This run uses the IHP SG13G2 PDK with a modified .lib file. The gates' delay, capacitance and power values were changed, so the results differ from those of the original IHP SG13G2. The other PDK files (.lef, .gds, wire RC) are unchanged.

`src/rtl/mem_arbiter.sv`:
```
// Shares one fixed-latency single-ported memory between instruction fetch (I) and data (D).
// D has priority. Each grant holds the memory inputs for MEM_LAT cycles and then pulses a done.
module mem_arbiter #(
  parameter int ADDR_W  = 16,
  parameter int DATA_W  = 16,
  parameter int MEM_LAT = 4
) (
  input  logic              clk_i,
  input  logic              rst_i,
  input  logic              hlt_i,
  input  logic              if_req_i,
  input  logic [ADDR_W-1:0] if_addr_i,
  output logic [DATA_W-1:0] if_data_o,
  output logic              if_done_o,
  output logic              if_stall_o,
  input  logic              d_req_i,
  input  logic              d_wr_i,
  input  logic [ADDR_W-1:0] d_addr_i,
  input  logic [DATA_W-1:0] d_wdata_i,
  output logic [DATA_W-1:0] d_rdata_o,
  output logic              d_done_o,
  output logic              d_stall_o,
  output logic              mem_en_o,
  output logic              mem_wr_o,
  output logic [ADDR_W-1:0] mem_addr_o,
  output logic [DATA_W-1:0] mem_wdata_o,
  input  logic [DATA_W-1:0] mem_rdata_i,
  output logic              busy_o
);

  localparam int CNT_W = $clog2(MEM_LAT + 1);
  localparam logic [CNT_W-1:0] CNT_INIT = CNT_W'(MEM_LAT - 1);

  typedef enum logic [1:0] {
    IDLE   = 2'd0,
    BUSY_I = 2'd1,
    BUSY_D = 2'd2
  } state_t;

  state_t            state_q;
  logic [CNT_W-1:0]  cnt_q;
  logic              mem_en_q;
  logic              mem_wr_q;
  logic [ADDR_W-1:0] mem_addr_q;
  logic [DATA_W-1:0] mem_wdata_q;
  logic [DATA_W-1:0] if_data_q;
  logic [DATA_W-1:0] d_rdata_q;
  logic              if_done_q;
  logic              d_done_q;

  // A port whose done is high this cycle still shows its old request, so it is skipped.
  logic d_elig;
  logic i_elig;
  assign d_elig = d_req_i & ~d_done_q;
  assign i_elig = if_req_i & ~if_done_q & ~hlt_i;

  // Arbitration, transaction sequencing and all registered outputs.
  always_ff @(posedge clk_i) begin
    if (rst_i) begin
      state_q     <= IDLE;
      cnt_q       <= '0;
      mem_en_q    <= 1'b0;
      mem_wr_q    <= 1'b0;
      mem_addr_q  <= '0;
      mem_wdata_q <= '0;
      if_data_q   <= '0;
      d_rdata_q   <= '0;
      if_done_q   <= 1'b0;
      d_done_q    <= 1'b0;
    end else begin
      if_done_q <= 1'b0;
      d_done_q  <= 1'b0;
      case (state_q)
        IDLE: begin
          if (d_elig) begin
            state_q     <= BUSY_D;
            cnt_q       <= CNT_INIT;
            mem_en_q    <= 1'b1;
            mem_wr_q    <= d_wr_i;
            mem_addr_q  <= d_addr_i;
            mem_wdata_q <= d_wdata_i;
          end else if (i_elig) begin
            state_q    <= BUSY_I;
            cnt_q      <= CNT_INIT;
            mem_en_q   <= 1'b1;
            mem_wr_q   <= 1'b0;
            mem_addr_q <= if_addr_i;
          end else begin
            state_q  <= IDLE;
            mem_en_q <= 1'b0;
            mem_wr_q <= 1'b0;
          end
        end
        BUSY_I: begin
          if (cnt_q == '0) begin
            state_q   <= IDLE;
            mem_en_q  <= 1'b0;
            mem_wr_q  <= 1'b0;
            if_done_q <= 1'b1;
            if_data_q <= mem_rdata_i;
          end else begin
            cnt_q <= cnt_q - CNT_W'(1);
          end
        end
        BUSY_D: begin
          if (cnt_q == '0) begin
            state_q  <= IDLE;
            mem_en_q <= 1'b0;
            mem_wr_q <= 1'b0;
            d_done_q <= 1'b1;
            // A write completion leaves the last read data visible.
            if (!mem_wr_q) begin
              d_rdata_q <= mem_rdata_i;
            end else begin
              d_rdata_q <= d_rdata_q;
            end
          end else begin
            cnt_q <= cnt_q - CNT_W'(1);
          end
        end
        default: begin
          state_q  <= IDLE;
          cnt_q    <= '0;
          mem_en_q <= 1'b0;
          mem_wr_q <= 1'b0;
        end
      endcase
    end
  end

  assign if_data_o   = if_data_q;
  assign if_done_o   = if_done_q;
  assign d_rdata_o   = d_rdata_q;
  assign d_done_o    = d_done_q;
  assign mem_en_o    = mem_en_q;
  assign mem_wr_o    = mem_wr_q;
  assign mem_addr_o  = mem_addr_q;
  assign mem_wdata_o = mem_wdata_q;
  assign busy_o      = (state_q != IDLE);
  assign if_stall_o  = if_req_i & ~if_done_q;
  assign d_stall_o   = d_req_i & ~d_done_q;

endmodule
```
`config.mk`:
```
export PLATFORM = ihp-sg13g2
export DESIGN_NAME = mem_arbiter
export DESIGN_NICKNAME = d
export VERILOG_FILES = /design/src/rtl/mem_arbiter.sv
export SDC_FILE = /design/constraint.sdc
export NUM_CORES = 1
export LEC_CHECK = 0
export BUFFER_PORTS_ARGS = -buffer_cell sg13g2_buf_2
export CORE_ASPECT_RATIO = 1.1
export CORE_MARGIN = 20
export CORE_UTILIZATION = 54
export CTS_CLUSTER_DIAMETER = 50
export CTS_CLUSTER_SIZE = 8
export DETAILED_ROUTE_END_ITERATION = 16
export GPL_TIMING_DRIVEN = 0
export LIB_FILES = /design/modified/sg13g2_stdcell_typ_1p20V_25C.lib
export PLACE_DENSITY = 0.88
export REMOVE_ABC_BUFFERS = 1
export SYNTH_ARGS = -nofsm -noshare
export SYNTH_HDL_FRONTEND = slang
export SYNTH_SLANG_ARGS = --single-unit
export TNS_END_PERCENT = 50
```
`constraint.sdc`:
```
create_clock -name clk_i -period 2.13 [get_ports clk_i]
set_clock_uncertainty 0.15 [all_clocks]
set_input_delay 0.213 -clock clk_i [delete_from_list [all_inputs] [get_ports clk_i]]
set_output_delay 0.213 -clock clk_i [all_outputs]
set_load 0.02 [all_outputs]
```
`ihp-sg13g2_excerpts/config.mk`:
```
# Some lines of ihp-sg13g2/config.mk
# A value set with ?= is a default, which the design's own settings replace.
export DONT_USE_CELLS += \
sg13g2_lgcp_1 \
sg13g2_sighold \
sg13g2_slgcp_1 \
sg13g2_dfrbp_2
export IO_PLACER_V ?= Metal2
export IO_PLACER_H ?= Metal3
export CORE_MARGIN ?= 17.5
export PLACE_DENSITY ?= 0.65
export MIN_ROUTING_LAYER    ?= Metal2
export MAX_ROUTING_LAYER    ?= Metal5
```
`ihp-sg13g2_excerpts/tech.lef`:
```
# Some lines of ihp-sg13g2/lef/sg13g2_tech.lef
LAYER Metal1
  TYPE ROUTING ;
  DIRECTION HORIZONTAL ;
  PITCH 0.42 ;
  WIDTH 0.16 ;
END Metal1
LAYER Metal2
  TYPE ROUTING ;
  DIRECTION VERTICAL ;
  PITCH 0.48 ;
  WIDTH 0.20 ;
END Metal2
LAYER Metal3
  TYPE ROUTING ;
  DIRECTION HORIZONTAL ;
  PITCH 0.42 ;
  WIDTH 0.20 ;
END Metal3
LAYER Metal4
  TYPE ROUTING ;
  DIRECTION VERTICAL ;
  PITCH 0.48 ;
  WIDTH 0.20 ;
END Metal4
LAYER Metal5
  TYPE ROUTING ;
  DIRECTION HORIZONTAL ;
  PITCH 0.42 ;
  WIDTH 0.20 ;
END Metal5
# Some lines of ihp-sg13g2/lef/sg13g2_stdcell.lef
SITE CoreSite
  CLASS CORE ;
  SIZE 0.48 BY 3.78 ;
END CoreSite
```
`ihp-sg13g2_excerpts/setRC.tcl`:
```
# Some lines of ihp-sg13g2/setRC.tcl
# Resistance in kohm and capacitance in pF, per um of wire. Final timing uses extracted values instead.
set_layer_rc -layer Metal2 -resistance 2.53519E-03 -capacitance 1.69121E-04
set_layer_rc -layer Metal3 -resistance 1.54329E-03 -capacitance 1.82832E-04
set_layer_rc -layer Metal4 -resistance 6.31424E-04 -capacitance 1.66454E-04
set_layer_rc -layer Metal5 -resistance 6.84051E-04 -capacitance 8.57431E-05
set_wire_rc -signal -resistance 2.07259E-03 -capacitance 1.73072E-04
set_wire_rc -clock -resistance 2.48603E-03 -capacitance 1.44812E-04
```
`ihp-sg13g2_excerpts/modified/cells.lib`:
```
/* modified .lib (not the original values) */
/* Excerpt of the modified library that the flow read. It holds, for a selection of cell families,
   the type with the most instances after synthesis (run 1). It also covers part of the worst setup
   path after layout (run 1). Delay tables are given for some arcs of that path, cut to the rows and
   columns near its slews and loads. The other tables are samples, cut to their first index points.
   Other cells, attributes and tables are omitted. */
/* /design/modified/sg13g2_stdcell_typ_1p20V_25C.lib (modified) */
library (sg13g2_stdcell_typ_1p20V_25C) {
  delay_model : table_lookup;
  capacitive_load_unit (1,pf);
  leakage_power_unit : "1pW";
  time_unit : "1ns";
  voltage_unit : "1V";
  input_threshold_pct_fall : 50;
  input_threshold_pct_rise : 50;
  nom_voltage : 1.2;
  output_threshold_pct_fall : 50;
  output_threshold_pct_rise : 50;
  slew_lower_threshold_pct_fall : 20;
  slew_lower_threshold_pct_rise : 20;
  slew_upper_threshold_pct_fall : 80;
  slew_upper_threshold_pct_rise : 80;
  power_lut_template (POWER_7x7ds1) {
    variable_1 : input_transition_time;
    variable_2 : total_output_net_capacitance;
  }
  lu_table_template (TIMING_DELAY_7x7ds1) {
    variable_1 : input_net_transition;
    variable_2 : total_output_net_capacitance;
  }
  power_lut_template (passive_POWER_7x1ds1) {
    variable_1 : input_transition_time;
  }
  cell (sg13g2_a21oi_1) {
    area : 9.072;
    cell_leakage_power : 226.664;
    pin (Y) {
      direction : "output";
      function : "!((A1*A2)+B1)";
      timing () {
        related_pin : "A1";
        timing_sense : negative_unate;
        timing_type : combinational;
        cell_rise (TIMING_DELAY_7x7ds1) {
          index_1 ("0.0186, 0.0966, 0.174");
          index_2 ("0.001, 0.0234");
          values ( \
            "0.0548849, 0.209083", \
            "0.0849979, 0.24706", \
            "0.101482, 0.278989" \
          );
        }
      }
      internal_power () {
        related_pin : "B1";
        rise_power (POWER_7x7ds1) {
          index_1 ("0.0186, 0.0966, 0.174");
          index_2 ("0.001, 0.0234, 0.039");
          values ( \
            "0.00222683, 0.00267113, 0.00263014", \
            "0.0021678, 0.00242401, 0.0024717", \
            "0.00232072, 0.002348, 0.00240708" \
          );
        }
      }
    }
    pin (A1) {
      direction : "input";
      capacitance : 0.00355643;
      rise_capacitance : 0.00352339;
      fall_capacitance : 0.00358947;
    }
    pin (A2) {
      direction : "input";
      capacitance : 0.0035984;
      rise_capacitance : 0.00365307;
      fall_capacitance : 0.00354373;
    }
    pin (B1) {
      direction : "input";
      capacitance : 0.00339638;
      rise_capacitance : 0.00347958;
      fall_capacitance : 0.00331319;
    }
  }
  cell (sg13g2_and4_1) {
    area : 14.5152;
    cell_leakage_power : 367.62;
    pin (X) {
      direction : "output";
      function : "(A*B*C*D)";
      timing () {
        related_pin : "A";
        timing_sense : positive_unate;
        timing_type : combinational;
        cell_rise (TIMING_DELAY_7x7ds1) {
          index_1 ("0.0186, 0.0966, 0.174");
          index_2 ("0.001, 0.0234, 0.039");
          values ( \
            "0.100129, 0.173052, 0.213152", \
            "0.126597, 0.200123, 0.240152", \
            "0.148214, 0.222548, 0.262843" \
          );
        }
      }
    }
    pin (A) {
      direction : "input";
      capacitance : 0.00234607;
      rise_capacitance : 0.00233284;
      fall_capacitance : 0.00235931;
    }
    pin (B) {
      direction : "input";
      capacitance : 0.00247083;
      rise_capacitance : 0.00250496;
      fall_capacitance : 0.0024367;
    }
    pin (C) {
      direction : "input";
      capacitance : 0.00246628;
      rise_capacitance : 0.00250962;
      fall_capacitance : 0.00242294;
    }
    pin (D) {
      direction : "input";
      capacitance : 0.00247416;
      rise_capacitance : 0.00252685;
      fall_capacitance : 0.00242146;
    }
  }
  cell (sg13g2_buf_2) {
    area : 9.072;
    cell_leakage_power : 354.013;
    pin (X) {
      direction : "output";
      function : "A";
    }
    pin (A) {
      direction : "input";
      capacitance : 0.00356219;
      rise_capacitance : 0.00362168;
      fall_capacitance : 0.00350271;
    }
  }
  cell (sg13g2_buf_8) {
    area : 23.5872;
    pin (X) {
      direction : "output";
      function : "A";
      timing () {
        related_pin : "A";
        timing_sense : positive_unate;
        timing_type : combinational;
        cell_rise (TIMING_DELAY_7x7ds1) {
          index_1 ("0.0966, 0.174, 0.3294");
          index_2 ("0.001, 0.1872, 0.312");
          values ( \
            "0.137707, 0.246512, 0.310777", \
            "0.173866, 0.285556, 0.349684", \
            "0.226151, 0.344402, 0.40801" \
          );
        }
      }
    }
    pin (A) {
      direction : "input";
      capacitance : 0.0116495;
      rise_capacitance : 0.011844;
      fall_capacitance : 0.0114549;
    }
  }
  cell (sg13g2_dfrbpq_1) {
    area : 48.9888;
    cell_leakage_power : 1276.29;
    pin (Q) {
      direction : "output";
      function : "IQ";
      timing () {
        related_pin : "CLK";
        timing_sense : non_unate;
        timing_type : rising_edge;
        cell_fall (TIMING_DELAY_7x7ds1) {
          index_1 ("0.0186, 0.0966");
          index_2 ("0.001, 0.0234, 0.039");
          values ( \
            "0.146571, 0.198662, 0.231544", \
            "0.182299, 0.23451, 0.267523" \
          );
        }
      }
    }
    pin (CLK) {
      direction : "input";
      capacitance : 0.00290816;
      rise_capacitance : 0.00311782;
      fall_capacitance : 0.00266357;
      internal_power () {
        rise_power (passive_POWER_7x1ds1) {
          index_1 ("0.0186, 0.0966, 0.174");
          values ( \
            "0.0177853, 0.0171634, 0.0172059" \
          );
        }
      }
    }
    pin (D) {
      direction : "input";
      capacitance : 0.0014906;
      rise_capacitance : 0.00148001;
      fall_capacitance : 0.00150121;
    }
    pin (RESET_B) {
      direction : "input";
      capacitance : 0.00534099;
      rise_capacitance : 0.00535142;
      fall_capacitance : 0.0053323;
    }
    ff (IQ,IQN) {
      clear : "RESET_B'";
      clocked_on : "CLK";
      next_state : "D";
    }
  }
  cell (sg13g2_inv_1) {
    area : 5.4432;
    cell_leakage_power : 163.178;
    pin (Y) {
      direction : "output";
      function : "!(A)";
      timing () {
        related_pin : "A";
        timing_sense : negative_unate;
        timing_type : combinational;
        cell_rise (TIMING_DELAY_7x7ds1) {
          index_1 ("0.0186, 0.0966, 0.174");
          index_2 ("0.001, 0.0234, 0.039");
          values ( \
            "0.0211816, 0.0874438, 0.131981", \
            "0.0410284, 0.1312, 0.177512", \
            "0.0509431, 0.165861, 0.217574" \
          );
        }
      }
    }
    pin (A) {
      direction : "input";
      capacitance : 0.00372769;
      rise_capacitance : 0.00379496;
      fall_capacitance : 0.00366042;
    }
  }
  cell (sg13g2_nand2_1) {
    area : 7.2576;
    cell_leakage_power : 115.369;
    pin (Y) {
      direction : "output";
      function : "!(A*B)";
      internal_power () {
        related_pin : "B";
        rise_power (POWER_7x7ds1) {
          index_1 ("0.0186, 0.0966");
          index_2 ("0.001, 0.0234");
          values ( \
            "0.00268541, 0.00288852", \
            "0.0024754, 0.00270112" \
          );
        }
      }
    }
    pin (A) {
      direction : "input";
      capacitance : 0.00291479;
      rise_capacitance : 0.00295692;
      fall_capacitance : 0.00287266;
    }
    pin (B) {
      direction : "input";
      capacitance : 0.0030079;
      rise_capacitance : 0.00312699;
      fall_capacitance : 0.0028888;
    }
  }
  cell (sg13g2_nand4_1) {
    area : 10.8864;
    pin (Y) {
      direction : "output";
      function : "!(A*B*C*D)";
      timing () {
        related_pin : "A";
        timing_sense : negative_unate;
        timing_type : combinational;
        cell_fall (TIMING_DELAY_7x7ds1) {
          index_1 ("0.0186, 0.0966, 0.174");
          index_2 ("0.001, 0.0234, 0.039");
          values ( \
            "0.087999, 0.363763, 0.552421", \
            "0.128257, 0.415032, 0.604396", \
            "0.156623, 0.466227, 0.656784" \
          );
        }
      }
    }
    pin (A) {
      direction : "input";
      capacitance : 0.00289974;
      rise_capacitance : 0.00293149;
      fall_capacitance : 0.00286798;
    }
    pin (B) {
      direction : "input";
      capacitance : 0.00304044;
      rise_capacitance : 0.00313805;
      fall_capacitance : 0.00294283;
    }
    pin (C) {
      direction : "input";
      capacitance : 0.00305936;
      rise_capacitance : 0.0031698;
      fall_capacitance : 0.00294892;
    }
    pin (D) {
      direction : "input";
      capacitance : 0.00302933;
      rise_capacitance : 0.00315248;
      fall_capacitance : 0.00290619;
    }
  }
  cell (sg13g2_nor2_1) {
    area : 7.2576;
    cell_leakage_power : 106.971;
    pin (Y) {
      direction : "output";
      function : "!(A+B)";
      timing () {
        related_pin : "B";
        timing_sense : negative_unate;
        timing_type : combinational;
        cell_rise (TIMING_DELAY_7x7ds1) {
          index_1 ("0.0186, 0.0966, 0.174");
          index_2 ("0.001, 0.0234, 0.039");
          values ( \
            "0.0524567, 0.248468, 0.381806", \
            "0.0863111, 0.300718, 0.434204", \
            "0.104598, 0.349945, 0.485335" \
          );
        }
      }
    }
    pin (A) {
      direction : "input";
      capacitance : 0.00316231;
      rise_capacitance : 0.00313267;
      fall_capacitance : 0.00319195;
    }
    pin (B) {
      direction : "input";
      capacitance : 0.00303582;
      rise_capacitance : 0.00311248;
      fall_capacitance : 0.00295915;
    }
  }
  cell (sg13g2_nor2_2) {
    area : 10.8864;
    pin (Y) {
      direction : "output";
      function : "!(A+B)";
      timing () {
        related_pin : "B";
        timing_sense : negative_unate;
        timing_type : combinational;
        cell_rise (TIMING_DELAY_7x7ds1) {
          index_1 ("0.0186, 0.0966");
          index_2 ("0.039, 0.0648");
          values ( \
            "0.214563, 0.325246", \
            "0.266289, 0.377748" \
          );
        }
      }
    }
    pin (A) {
      direction : "input";
      capacitance : 0.00603545;
      rise_capacitance : 0.0059879;
      fall_capacitance : 0.006083;
    }
    pin (B) {
      direction : "input";
      capacitance : 0.00582849;
      rise_capacitance : 0.00598116;
      fall_capacitance : 0.00567581;
    }
  }
  cell (sg13g2_o21ai_1) {
    area : 9.072;
    cell_leakage_power : 355.858;
    pin (Y) {
      direction : "output";
      function : "!((A1+A2)*B1)";
      timing () {
        related_pin : "A1";
        timing_sense : negative_unate;
        timing_type : combinational;
        cell_rise (TIMING_DELAY_7x7ds1) {
          index_1 ("0.0186, 0.0966, 0.174");
          index_2 ("0.001, 0.0234, 0.039");
          values ( \
            "0.0955833, 0.319787, 0.473307", \
            "0.136348, 0.366126, 0.520051", \
            "0.162854, 0.405784, 0.560273" \
          );
        }
      }
    }
    pin (A1) {
      direction : "input";
      capacitance : 0.003911;
      rise_capacitance : 0.00401845;
      fall_capacitance : 0.00380355;
    }
    pin (A2) {
      direction : "input";
      capacitance : 0.0038751;
      rise_capacitance : 0.00409195;
      fall_capacitance : 0.00365825;
    }
    pin (B1) {
      direction : "input";
      capacitance : 0.00372317;
      rise_capacitance : 0.00382756;
      fall_capacitance : 0.00361878;
    }
  }
  cell (sg13g2_or3_1) {
    area : 12.7008;
    cell_leakage_power : 295.054;
    pin (X) {
      direction : "output";
      function : "(A+B+C)";
      timing () {
        related_pin : "A";
        timing_sense : positive_unate;
        timing_type : combinational;
        cell_rise (TIMING_DELAY_7x7ds1) {
          index_1 ("0.0186, 0.0966");
          index_2 ("0.001, 0.0234");
          values ( \
            "0.0542274, 0.111045", \
            "0.0885713, 0.145721" \
          );
        }
      }
    }
    pin (A) {
      direction : "input";
      capacitance : 0.0025164;
      rise_capacitance : 0.00252667;
      fall_capacitance : 0.00250615;
    }
    pin (B) {
      direction : "input";
      capacitance : 0.0024518;
      rise_capacitance : 0.00248745;
      fall_capacitance : 0.00241615;
    }
    pin (C) {
      direction : "input";
      capacitance : 0.00233099;
      rise_capacitance : 0.00242441;
      fall_capacitance : 0.00223758;
    }
  }
  cell (sg13g2_tiehi) {
    area : 7.2576;
    cell_leakage_power : 103.358;
    pin (L_HI) {
      direction : "output";
      function : "1";
    }
  }
  cell (sg13g2_xor2_1) {
    area : 14.5152;
    cell_leakage_power : 286.466;
    pin (X) {
      direction : "output";
      function : "(A^B)";
      timing () {
        related_pin : "A";
        timing_sense : non_unate;
        timing_type : combinational;
        cell_rise (TIMING_DELAY_7x7ds1) {
          index_1 ("0.0186, 0.0966");
          index_2 ("0.001, 0.0234");
          values ( \
            "0.0563772, 0.18304", \
            "0.083846, 0.214816" \
          );
        }
      }
    }
    pin (A) {
      direction : "input";
      capacitance : 0.00683687;
      rise_capacitance : 0.00691824;
      fall_capacitance : 0.00675549;
    }
    pin (B) {
      direction : "input";
      capacitance : 0.00611138;
      rise_capacitance : 0.00620796;
      fall_capacitance : 0.0060148;
    }
  }
}
```
(results with the modified .lib)
# [The excerpt's cells in the synthesized netlist (run 1)]
[synth_cells_by_type] cell_type="nand2_1" count=80 total_area_um2=580.6
[synth_cells_by_type] cell_type="dfrbpq_1" count=73 total_area_um2=3576.2
[synth_cells_by_type] cell_type="a21oi_1" count=71 total_area_um2=644.1
[synth_cells_by_type] cell_type="o21ai_1" count=23 total_area_um2=208.7
[synth_cells_by_type] cell_type="nor2_1" count=23 total_area_um2=166.9
[synth_cells_by_type] cell_type="buf_2" count=14 total_area_um2=127.0
[synth_cells_by_type] cell_type="inv_1" count=5 total_area_um2=27.2
[synth_cells_by_type] cell_type="nor2_2" count=2 total_area_um2=21.8
[synth_cells_by_type] cell_type="buf_8" count=1 total_area_um2=23.6
[synth_cells_by_type] cell_type="and4_1" count=1 total_area_um2=14.5
[synth_cells_by_type] cell_type="xor2_1" count=1 total_area_um2=14.5
[synth_cells_by_type] cell_type="or3_1" count=1 total_area_um2=12.7
[synth_cells_by_type] cell_type="nand4_1" count=1 total_area_um2=10.9
[synth_cells_by_type] cell_type="tiehi" count=1 total_area_um2=7.3
[synth_cells_by_type] cell_type="types not in the excerpt (11)" count=62 total_area_um2=564.2
[synth_cells_by_type] cell_type="total" count=359 total_area_um2=6000.1

# [Worst setup path after layout (run 1), arc by arc]
# Extracted parasitics: loads include the wires, and delays are computed at the effective capacitance, not at the whole load.
[layout_path_start] path_kind="register to register" launch_clock_arrival_ns=0.5988
[layout_path_arcs] cell_type="dfrbpq_1" pins="CLK to Q" edge_in_out="rise to fall" input_wire_delay_ns=0.0000 input_transition_ns=0.0615 fanout=4 load_cap_pF=0.0213 arc_delay_ns=0.2132
[layout_path_arcs] cell_type="buf_4" pins="A to X" edge_in_out="fall to fall" input_wire_delay_ns=0.0003 input_transition_ns=0.0693 fanout=8 load_cap_pF=0.0445 arc_delay_ns=0.1721
[layout_path_arcs] cell_type="nor2_2" pins="B to Y" edge_in_out="fall to rise" input_wire_delay_ns=0.0003 input_transition_ns=0.0710 fanout=4 load_cap_pF=0.0410 arc_delay_ns=0.2574
[layout_path_arcs] cell_type="buf_8" pins="A to X" edge_in_out="rise to rise" input_wire_delay_ns=0.0006 input_transition_ns=0.2752 fanout=6 load_cap_pF=0.0390 arc_delay_ns=0.2314
[layout_path_arcs] cell_type="nand4_1" pins="A to Y" edge_in_out="rise to fall" input_wire_delay_ns=0.0008 input_transition_ns=0.0628 fanout=2 load_cap_pF=0.0096 arc_delay_ns=0.2192
[layout_path_arcs] cell_type="buf_2" pins="A to X" edge_in_out="fall to fall" input_wire_delay_ns=0.0000 input_transition_ns=0.2356 fanout=3 load_cap_pF=0.0207 arc_delay_ns=0.2397
[layout_path_arcs] cell_type="buf_2" pins="A to X" edge_in_out="fall to fall" input_wire_delay_ns=0.0004 input_transition_ns=0.0733 fanout=8 load_cap_pF=0.0462 arc_delay_ns=0.2173
[layout_path_arcs] cell_type="nor2_1" pins="B to Y" edge_in_out="fall to rise" input_wire_delay_ns=0.0009 input_transition_ns=0.1204 fanout=1 load_cap_pF=0.0082 arc_delay_ns=0.1639
[layout_path_arcs] cell_type="nor3_1" pins="A to Y" edge_in_out="rise to fall" input_wire_delay_ns=0.0001 input_transition_ns=0.1444 fanout=1 load_cap_pF=0.0076 arc_delay_ns=0.1381
[layout_capture] arrival_ns=2.4545 required_time_ns=2.4598 slack_ns=0.0052

(results with the modified .lib)
==> results of run 1 <==
-- repair_timing --
item                                   CTS  global route
hold buffers                            69             0
gates resized for setup                 16            12
endpoints found under the hold margin   68             0
pin swaps                                1             2
setup buffers                            5            12
setup endpoints to repair               41            45
-- cell usage after synthesis --
master,number,area [um^2]
inv_1,5,27.2
and4_1,1,14.5
buf_1,11,79.8
nor4_1,2,21.8
or2_1,1,9.07
a21oi_1,71,644
a22oi_1,2,21.7
nor3_1,19,172
nor2_1,23,167
buf_4,1,14.5
nand2_1,80,581
buf_8,1,23.6
dfrbpq_1,73,3580
tiehi,1,7.26
o21ai_1,23,209
nand4_1,1,10.9
nor3_2,1,16.3
buf_2,14,127
and2_1,1,9.07
nor2b_1,2,18.1
nor2_2,2,21.8
nand2_2,1,10.9
or3_1,1,12.7
nand2b_1,21,191
xor2_1,1,14.5
-- flip-flops by register name, summed over array words and instances, names as in the netlist --
| name | cells |
|---|---|
| state_q | 2 |
| cnt_q | 3 |
| d_done_o | 1 |
| mem_wr_o | 1 |
| d_rdata_o | 16 |
| mem_wdata_o | 16 |
| mem_en_o | 1 |
| if_data_o | 16 |
| mem_addr_o | 16 |
| if_done_o | 1 |
-- worst max-delay path: cells and delay by family, from the launching register on --
family        cells  cell delay [ns]
simple gates      4             0.78
flops             1             0.21
buf+inv           4             0.86
-- logic make-up after synthesis --
group	Yosys count
AND/OR/NAND/NOR	156
buffers and inverters	32
other	1
AO/OA/AOI/OAI	96
flip-flops	73
XOR/XNOR	1
-- per-stage QoR --
stage | instance area [um^2] | TNS, ns | std cells | setup WS, ns | hold slack (ns)
floorplan | 6280 | -2.60 | 404 | -0.172 | 0.103
global placement | 7550 | -26.55 | 544 | -0.973 | 0.113
detailed placement | 7850 | -14.33 | 585 | -0.691 | 0.117
CTS | 9490 | 0 | 681 | 0.0167 | 0.134
global route | 9640 | -0.316 | 692 | -0.0638 | 0.155
finish | 9640 | 0 | 692 | 0.00524 | 0.141
-- final cells by class --
| class | instances | share of cell area (%) |
|---|---|---|
| sequential | 73 | 37.1 |
| multi-input combinational | 253 | 22.4 |
| inverter | 5 | 0.282 |
| tie | 73 | 5.50 |
| timing repair buffer | 264 | 30.1 |
| clock buffer | 24 | 4.59 |
-- power by group --
| part | switching [mW] | internal (mW) |
|---|---|---|
| registers | 0.0463 | 3.15 |
| clock network | 0.437 | 1.13 |
| logic | 0.309 | 0.415 |
| total | 0.792 | 4.69 |
-- path summary, 6_finish.rpt --
kind                                  from       endpoint  slack, ns  cells after the start
worst max-delay path            state_q[1]  mem_addr_o[9]      0.005                      8
worst min-delay path              cnt_q[2]       cnt_q[2]       0.14                      1
worst max register to register  state_q[1]  mem_addr_o[9]      0.005                      8
worst min register to register    cnt_q[2]       cnt_q[2]       0.14                      1
-- layer usage --
metal   GRT usage, %  up-vias  share of wire (%)
Metal3          15.3      345                 35
Metal4          2.30       17                 14
Metal1             -     1840                  -
Metal5         0.136        -               0.55
Metal2          37.6     1904                 51
==> summary.txt, run 1 <==
Setup path
  • Startpoint Class: register
  • CP Data Arrival Time: about 2.5 ns
  • CP max stage cell: nor2_2
  • Worst-path cell chain: buf_4 -> nor2_2 -> buf_8 -> nand4_1 -> buf_2 -> buf_2 -> nor2_1 -> nor3_1
  • CP Max Fanout: 8
  • Required time worst endpoint: approximately 2.5 ns
  • Max incr delay on CP: 0.26 ns
  • Crit path top cell by count: buf_2
  • WS Path Type: register to register
  • Kind of end point of the critical path: register

Run status
  • Outcome: complete, but fails checks
  • Violated checks: fanout limit

Placed design
  • Port bufs: 140
  • Final GP Congestion: about 0.60
  • Final HPWL DP: roughly 12000 um

Global routing
  • Overflow after GRT: 0
  • Initial antenna violation count: 0
  • Largest net degree at the start of global routing: 17
  • All-Layer GR Usage: between 10% and 20%
  • First-pass GRT wire length: 29100 um
  • Vias in the first global route: just under 4000

Yosys
  • Number of synthesis warnings: 1
  • Largest family of logic cells by synthesized area: simple AND/OR/NAND/NOR gates
  • Post-synthesis simple-gate area fraction: about a fifth
  • Post-synthesis xor/xnor area fraction: 0.242%
  • Seq/Total Area, Yosys: 59.6%
  • Syn_area_per_cell: 16.7 um^2
  • Yosys reg bits: between 70 and 80
  • Mapped cell area: around 6000 um^2
  • Mapped Cells: between 300 and 400
  • Post-synth cell types: 25
  • Multiplexer share of the synthesized area: 0%
  • Post-synthesis compound-gate area fraction: between 10 and 15%

Power and ir drop
  • Power Density: approximately 570 nW/um^2
  • Power Total: between 5 and 6 mW
  • P_leak: about 320 nW
  • Peak supply drop: 8.08 mV

Detailed routing
  • Wl on Metal2: 10700 um
  • DR pass1 iterations: 4
  • Vias after detailed routing: 4106
  • Routed length on Metal4: between 2000 and 3000 um
  • Initial DRC count: approximately 370
  • # DRC: 0
  • Total Wirelength: roughly 21000 um
  • Routed len/inst: 30.3 um
  • Metal3 Wirelength: ~7300 um
  • DR vias/cell: just under 6
  • ANT nets after route: 0

Timing
  • Max-fanout violation count: 1
  • Final Hold Vio Count: 0
  • Final min period: ~2.1 ns
  • # setup viols final: 0
  • Worst-margin pin slew: between 0.3 and 0.4 ns
  • Tcrit/Tclk final: 99.8%
  • Max frequency: 0.471 GHz
  • Max-slew violations: 0
  • Slew HR: roughly 86%

Die
  • Core area: about 11000 um^2
  • Tap cells: 0
  • Num ports: approximately 140
  • Die span in x: around 140 um
  • Die Height: between 150 and 200 um
  • Die ar.: approximately 21000 um^2
  • Std-Cell Rows: 28
  • Starting Density: between 50 and 60%

Finish
  • Final #Nets: approximately 760
  • Multi-input gate area: roughly 2200 um^2
  • Most common cell after layout, fill and taps aside: buf_2
  • Register area: ~3600 um^2
  • Area grow syn2layout: 60.6%
  • Core Util, Final: 90.8%
  • Share of layout cells above drive strength 1: between 20% and 30%
  • Number of diodes: 0
  • Most frequent cells in the layout: 148 x buf_2, 80 x nand2_1, 73 x dfrbpq_1, 73 x tiehi, 71 x a21oi_1
  • Filler instances: approximately 300

CTS
  • Root buf cell: buf_4
  • Worst-path clk slew: about 0.060 ns
  • CTS tree: built
  • CTS sink cnt: 73
  • CTS buffer count: 17
  • Max clock buf depth: 2
  • H-tree Lvls: 4
  • Skew-Pair Late Insertion Delay: ~0.6 ns

Flow run
  • Max_cap viols: 0

Worst hold path
  • Worst min-delay path class: register to register
Power figures use the tool's default switching activity.
==> inputs of run 2 (changes only) <==
--- a/config.mk
+++ b/config.mk
@@ -5,8 +5,9 @@
 export SDC_FILE = /design/constraint.sdc
 export NUM_CORES = 1
 export LEC_CHECK = 0
+export ABC_AREA = 1
 export BUFFER_PORTS_ARGS = -buffer_cell sg13g2_buf_2
-export CORE_ASPECT_RATIO = 1.1
+export CORE_ASPECT_RATIO = 0.8
 export CORE_MARGIN = 20
 export CORE_UTILIZATION = 54
 export CTS_CLUSTER_DIAMETER = 50
@@ -14,7 +15,7 @@
 export DETAILED_ROUTE_END_ITERATION = 16
 export GPL_TIMING_DRIVEN = 0
 export LIB_FILES = /design/modified/sg13g2_stdcell_typ_1p20V_25C.lib
-export PLACE_DENSITY = 0.88
+export PLACE_DENSITY = 0.87
 export REMOVE_ABC_BUFFERS = 1
 export SYNTH_ARGS = -nofsm -noshare
 export SYNTH_HDL_FRONTEND = slang
(results with the modified .lib)
==> run 2 against run 1 <==
The flow still finishes with violations (fanout limit). Area after synthesis grew 2.9%. Setup slack gained 0.12 ns. Combinational power shrank 9.1%. Power shrank 1.7%. Die area grew 2.3%. Critical path depth grew 1. Clock power is essentially flat. Flip-flop and latch count is the same. Global-route usage shrank 1.2 points. Critical endpoint is now mem_wdata_o[5]. Largest cell class unchanged. Largest power group unchanged.
==> summary.txt, run 2 <==
Yosys
  • Post-synth top area share: between 50 and 60%
  • Number of synthesis warnings: 1
  • Top cells by area, synth: dfrbpq_1 58%, a21oi_1 12%, and2_1 5.0%
  • Yosys reg bits: 73
  • Largest area contributor in the netlist: dfrbpq_1
  • Synth Flop Type: dfrbpq_1
  • Count leader, synth: a21oi_1
  • Top cells by count, synth: 85 x a21oi_1, 73 x dfrbpq_1, 41 x inv_1, 38 x nand2_1, 34 x and2_1
  • Mapped Cells: about 370
  • Post-synth cell types: 26
  • Mapped cell area: between 6000 and 7000 um^2
  • Syn_area_per_cell: 16.6 um^2
  • Seq/Total Area, Yosys: between 50% and 60%

Setup path
  • Required time worst endpoint: ~2.4 ns
  • Startpoint Class: register
  • CP Max Fanout: 8
  • WS Path Type: register to register
  • Kind of end point of the critical path: register
  • FF-to-FF path depth: 9
  • CP Data Arrival Time: between 2 and 2.5 ns

CTS
  • Root buf cell: buf_4
  • Setup repair bufs after CTS: 0
  • CTS tree: built
  • Worst-path clk slew: ~0.06 ns
  • Skew-Pair Late Insertion Delay: 0.60 ns
  • CTS sink cnt: 73
  • CTS buffer count: 17
  • H-tree Lvls: 4
  • Max clock buf depth: 2

Timing
  • Hold slack: around 0.089 ns
  • Setup TNS: 0 ns
  • Max-slew violations: 0
  • Tcrit/Tclk final: a little over nine tenths
  • RSZ-0062 raised after global routing: yes
  • Slew HR: 85.9%
  • Final min period: around 2.0 ns
  • # setup viols final: 0
  • PnR worst setup slack: between 0.1 and 0.15 ns
  • Max frequency: ~0.5 GHz
  • Worst-margin pin slew: around 0.35 ns
  • Final Hold Vio Count: 0
  • Max-fanout violation count: 1

Global routing
  • Initial antenna violation count: 0
  • Largest net degree at the start of global routing: 17
  • All-Layer GR Usage: a little under an eighth
  • First-pass GRT wire length: between 20000 and 30000 um
  • Overflow after GRT: 0
  • Vias in the first global route: 3778

Power and ir drop
  • P_leak: between 300 and 400 nW
  • Comb power frac: approximately 12%
  • Peak supply drop: between 5 and 6 mV
  • Clock power share: between 20 and 30%
  • Sw Share: 13.7%
  • Seq pwr share: 59.1%
  • Switching pwr: 0.741 mW
  • Internal power: between 4 and 5 mW
  • Power Density: ~570 nW/um^2

Detailed routing
  • ANT nets after route: 0
  • Total Wirelength: approximately 19000 um
  • Routed len/inst: 27.6 um
  • DR pass1 iterations: 4
  • Vias after detailed routing: 3767
  • DR vias/cell: between 5 and 6
  • Initial DRC count: approximately 350
  • # DRC: 0

Finish
  • Core Util, Final: around 88%
  • Most frequent cells in the layout: 148 x buf_2, 85 x a21oi_1, 73 x dfrbpq_1, 73 x tiehi, 67 x dlygate4sd3_1
  • Share of layout cells above drive strength 1: around a quarter
  • Most common cell after layout, fill and taps aside: buf_2
  • Area grow syn2layout: 54.2%
  • Number of diodes: 0
  • Final #Nets: approximately 760

Worst hold path
  • Worst min-delay path class: primary input to register
  • Worst Hold Depth: 6

Die
  • Die Height: around 140 um
  • Num ports: about 140
  • Tap cells: 0
  • Die ar.: 21600 um^2
  • Std-Cell Rows: 24
  • Starting Density: between 50% and 60%
  • Die span in x: roughly 160 um
  • Core area: about 11000 um^2

Placed design
  • Port bufs: between 100 and 150
  • Final GP Congestion: just under 0.6
  • Final HPWL DP: ~12000 um
  • Pre-CTS worst setup slack: -0.269 ns

Run status
  • Outcome: complete, but fails checks
  • Violated checks: fanout limit

Flow run
  • Max_cap viols: 0
[run 2: cell types whose count changed in the layout (fill, tap and decap cells not counted), sizes merged, moves of 16 or more]
cell    before  now
nand2       81   39
nand2b      21    1
and2         1   34
a21oi       71   87
inv          5   43
or2          1   21
buf        219  202
nor3        20    2
nor2        25    8
[run 2: what timing repair did]
action                                  in CTS  in global routing
hold buffers                                67                  0
resized for setup                            2                  8
endpoints found under the hold margin       66                  0
endpoints found under the setup margin      17                 26
[run 2: metrics by stage]
stage | power [mW] | cells | area, um^2
floorplan | 3.46 | 421 | 6420
global placement | 3.68 | 561 | 7690
detailed placement | 3.73 | 600 | 7970
CTS | 5.35 | 690 | 9510
global route | 5.50 | 690 | 9520
finish | 5.39 | 690 | 9520
[run 2: area by class of cell]
class / count / area, um^2
sequential: 73 / 3580
timing repair buffer: 245 / 2660
fill: 347 / 1280
tie: 73 / 530
inverter: 43 / 245
clock buffer: 24 / 443
multi-input combinational: 232 / 2070
[run 2: per-layer routing]
| layer | vias up | routed length [um] | global-route usage (%) | share of wire [%] |
|---|---|---|---|---|
| Metal1 | 1826 | - | - | - |
| Metal2 | 1748 | 10700 | 33.2 | 56 |
| Metal3 | 193 | 6880 | 15.2 | 36 |
| Metal4 | 0 | 1400 | 1.12 | 7.4 |
| Metal5 | - | 0 | 0 | 0 |
[run 2: cells by family (layout without fill, tap and decap cells)]
| group | Yosys count | count (layout) | synth area share, % |
|---|---|---|---|
| buffers and inverters | 65 | 312 | 8.46 |
| and+or+nand+nor | 109 | 109 | 15.0 |
| DFF | 73 | 73 | 57.9 |
| xor gates and xnor gates | 2 | 2 | 0.470 |
| AOI/OAI and AO/OA | 121 | 121 | 18.0 |
| other | 1 | 73 | 0.118 |
[run 2: worst paths after layout]
kind	start	endpoint	slack [ns]
worst min-delay path	hlt_i	cnt_q[0]	0.09
worst min register to register	mem_wdata_o[4]	mem_wdata_o[4]	0.16
worst max-delay path	d_done_o	mem_wdata_o[5]	0.12
worst max register to register	d_done_o	mem_wdata_o[5]	0.12
[run 2: power by group through the flow]
stage                     logic (mW)  clock network [mW]  registers, mW
after floorplan                0.188                   0           3.27
after global placement         0.451                   0           3.23
after detailed placement       0.493                   0           3.23
after CTS                      0.627                1.55           3.18
after global routing           0.693                1.62           3.19
final                          0.658                1.55           3.18
[run 2: worst max-delay path, stage by stage, from the launching register on]
cell,delay [ns]
dfrbpq_1,0.20
or2_1,0.07
buf_1,0.22
buf_2,0.29
inv_4,0.08
nand2_2,0.06
buf_1,0.25
buf_1,0.29
o21ai_1,0.14
a21oi_1,0.12
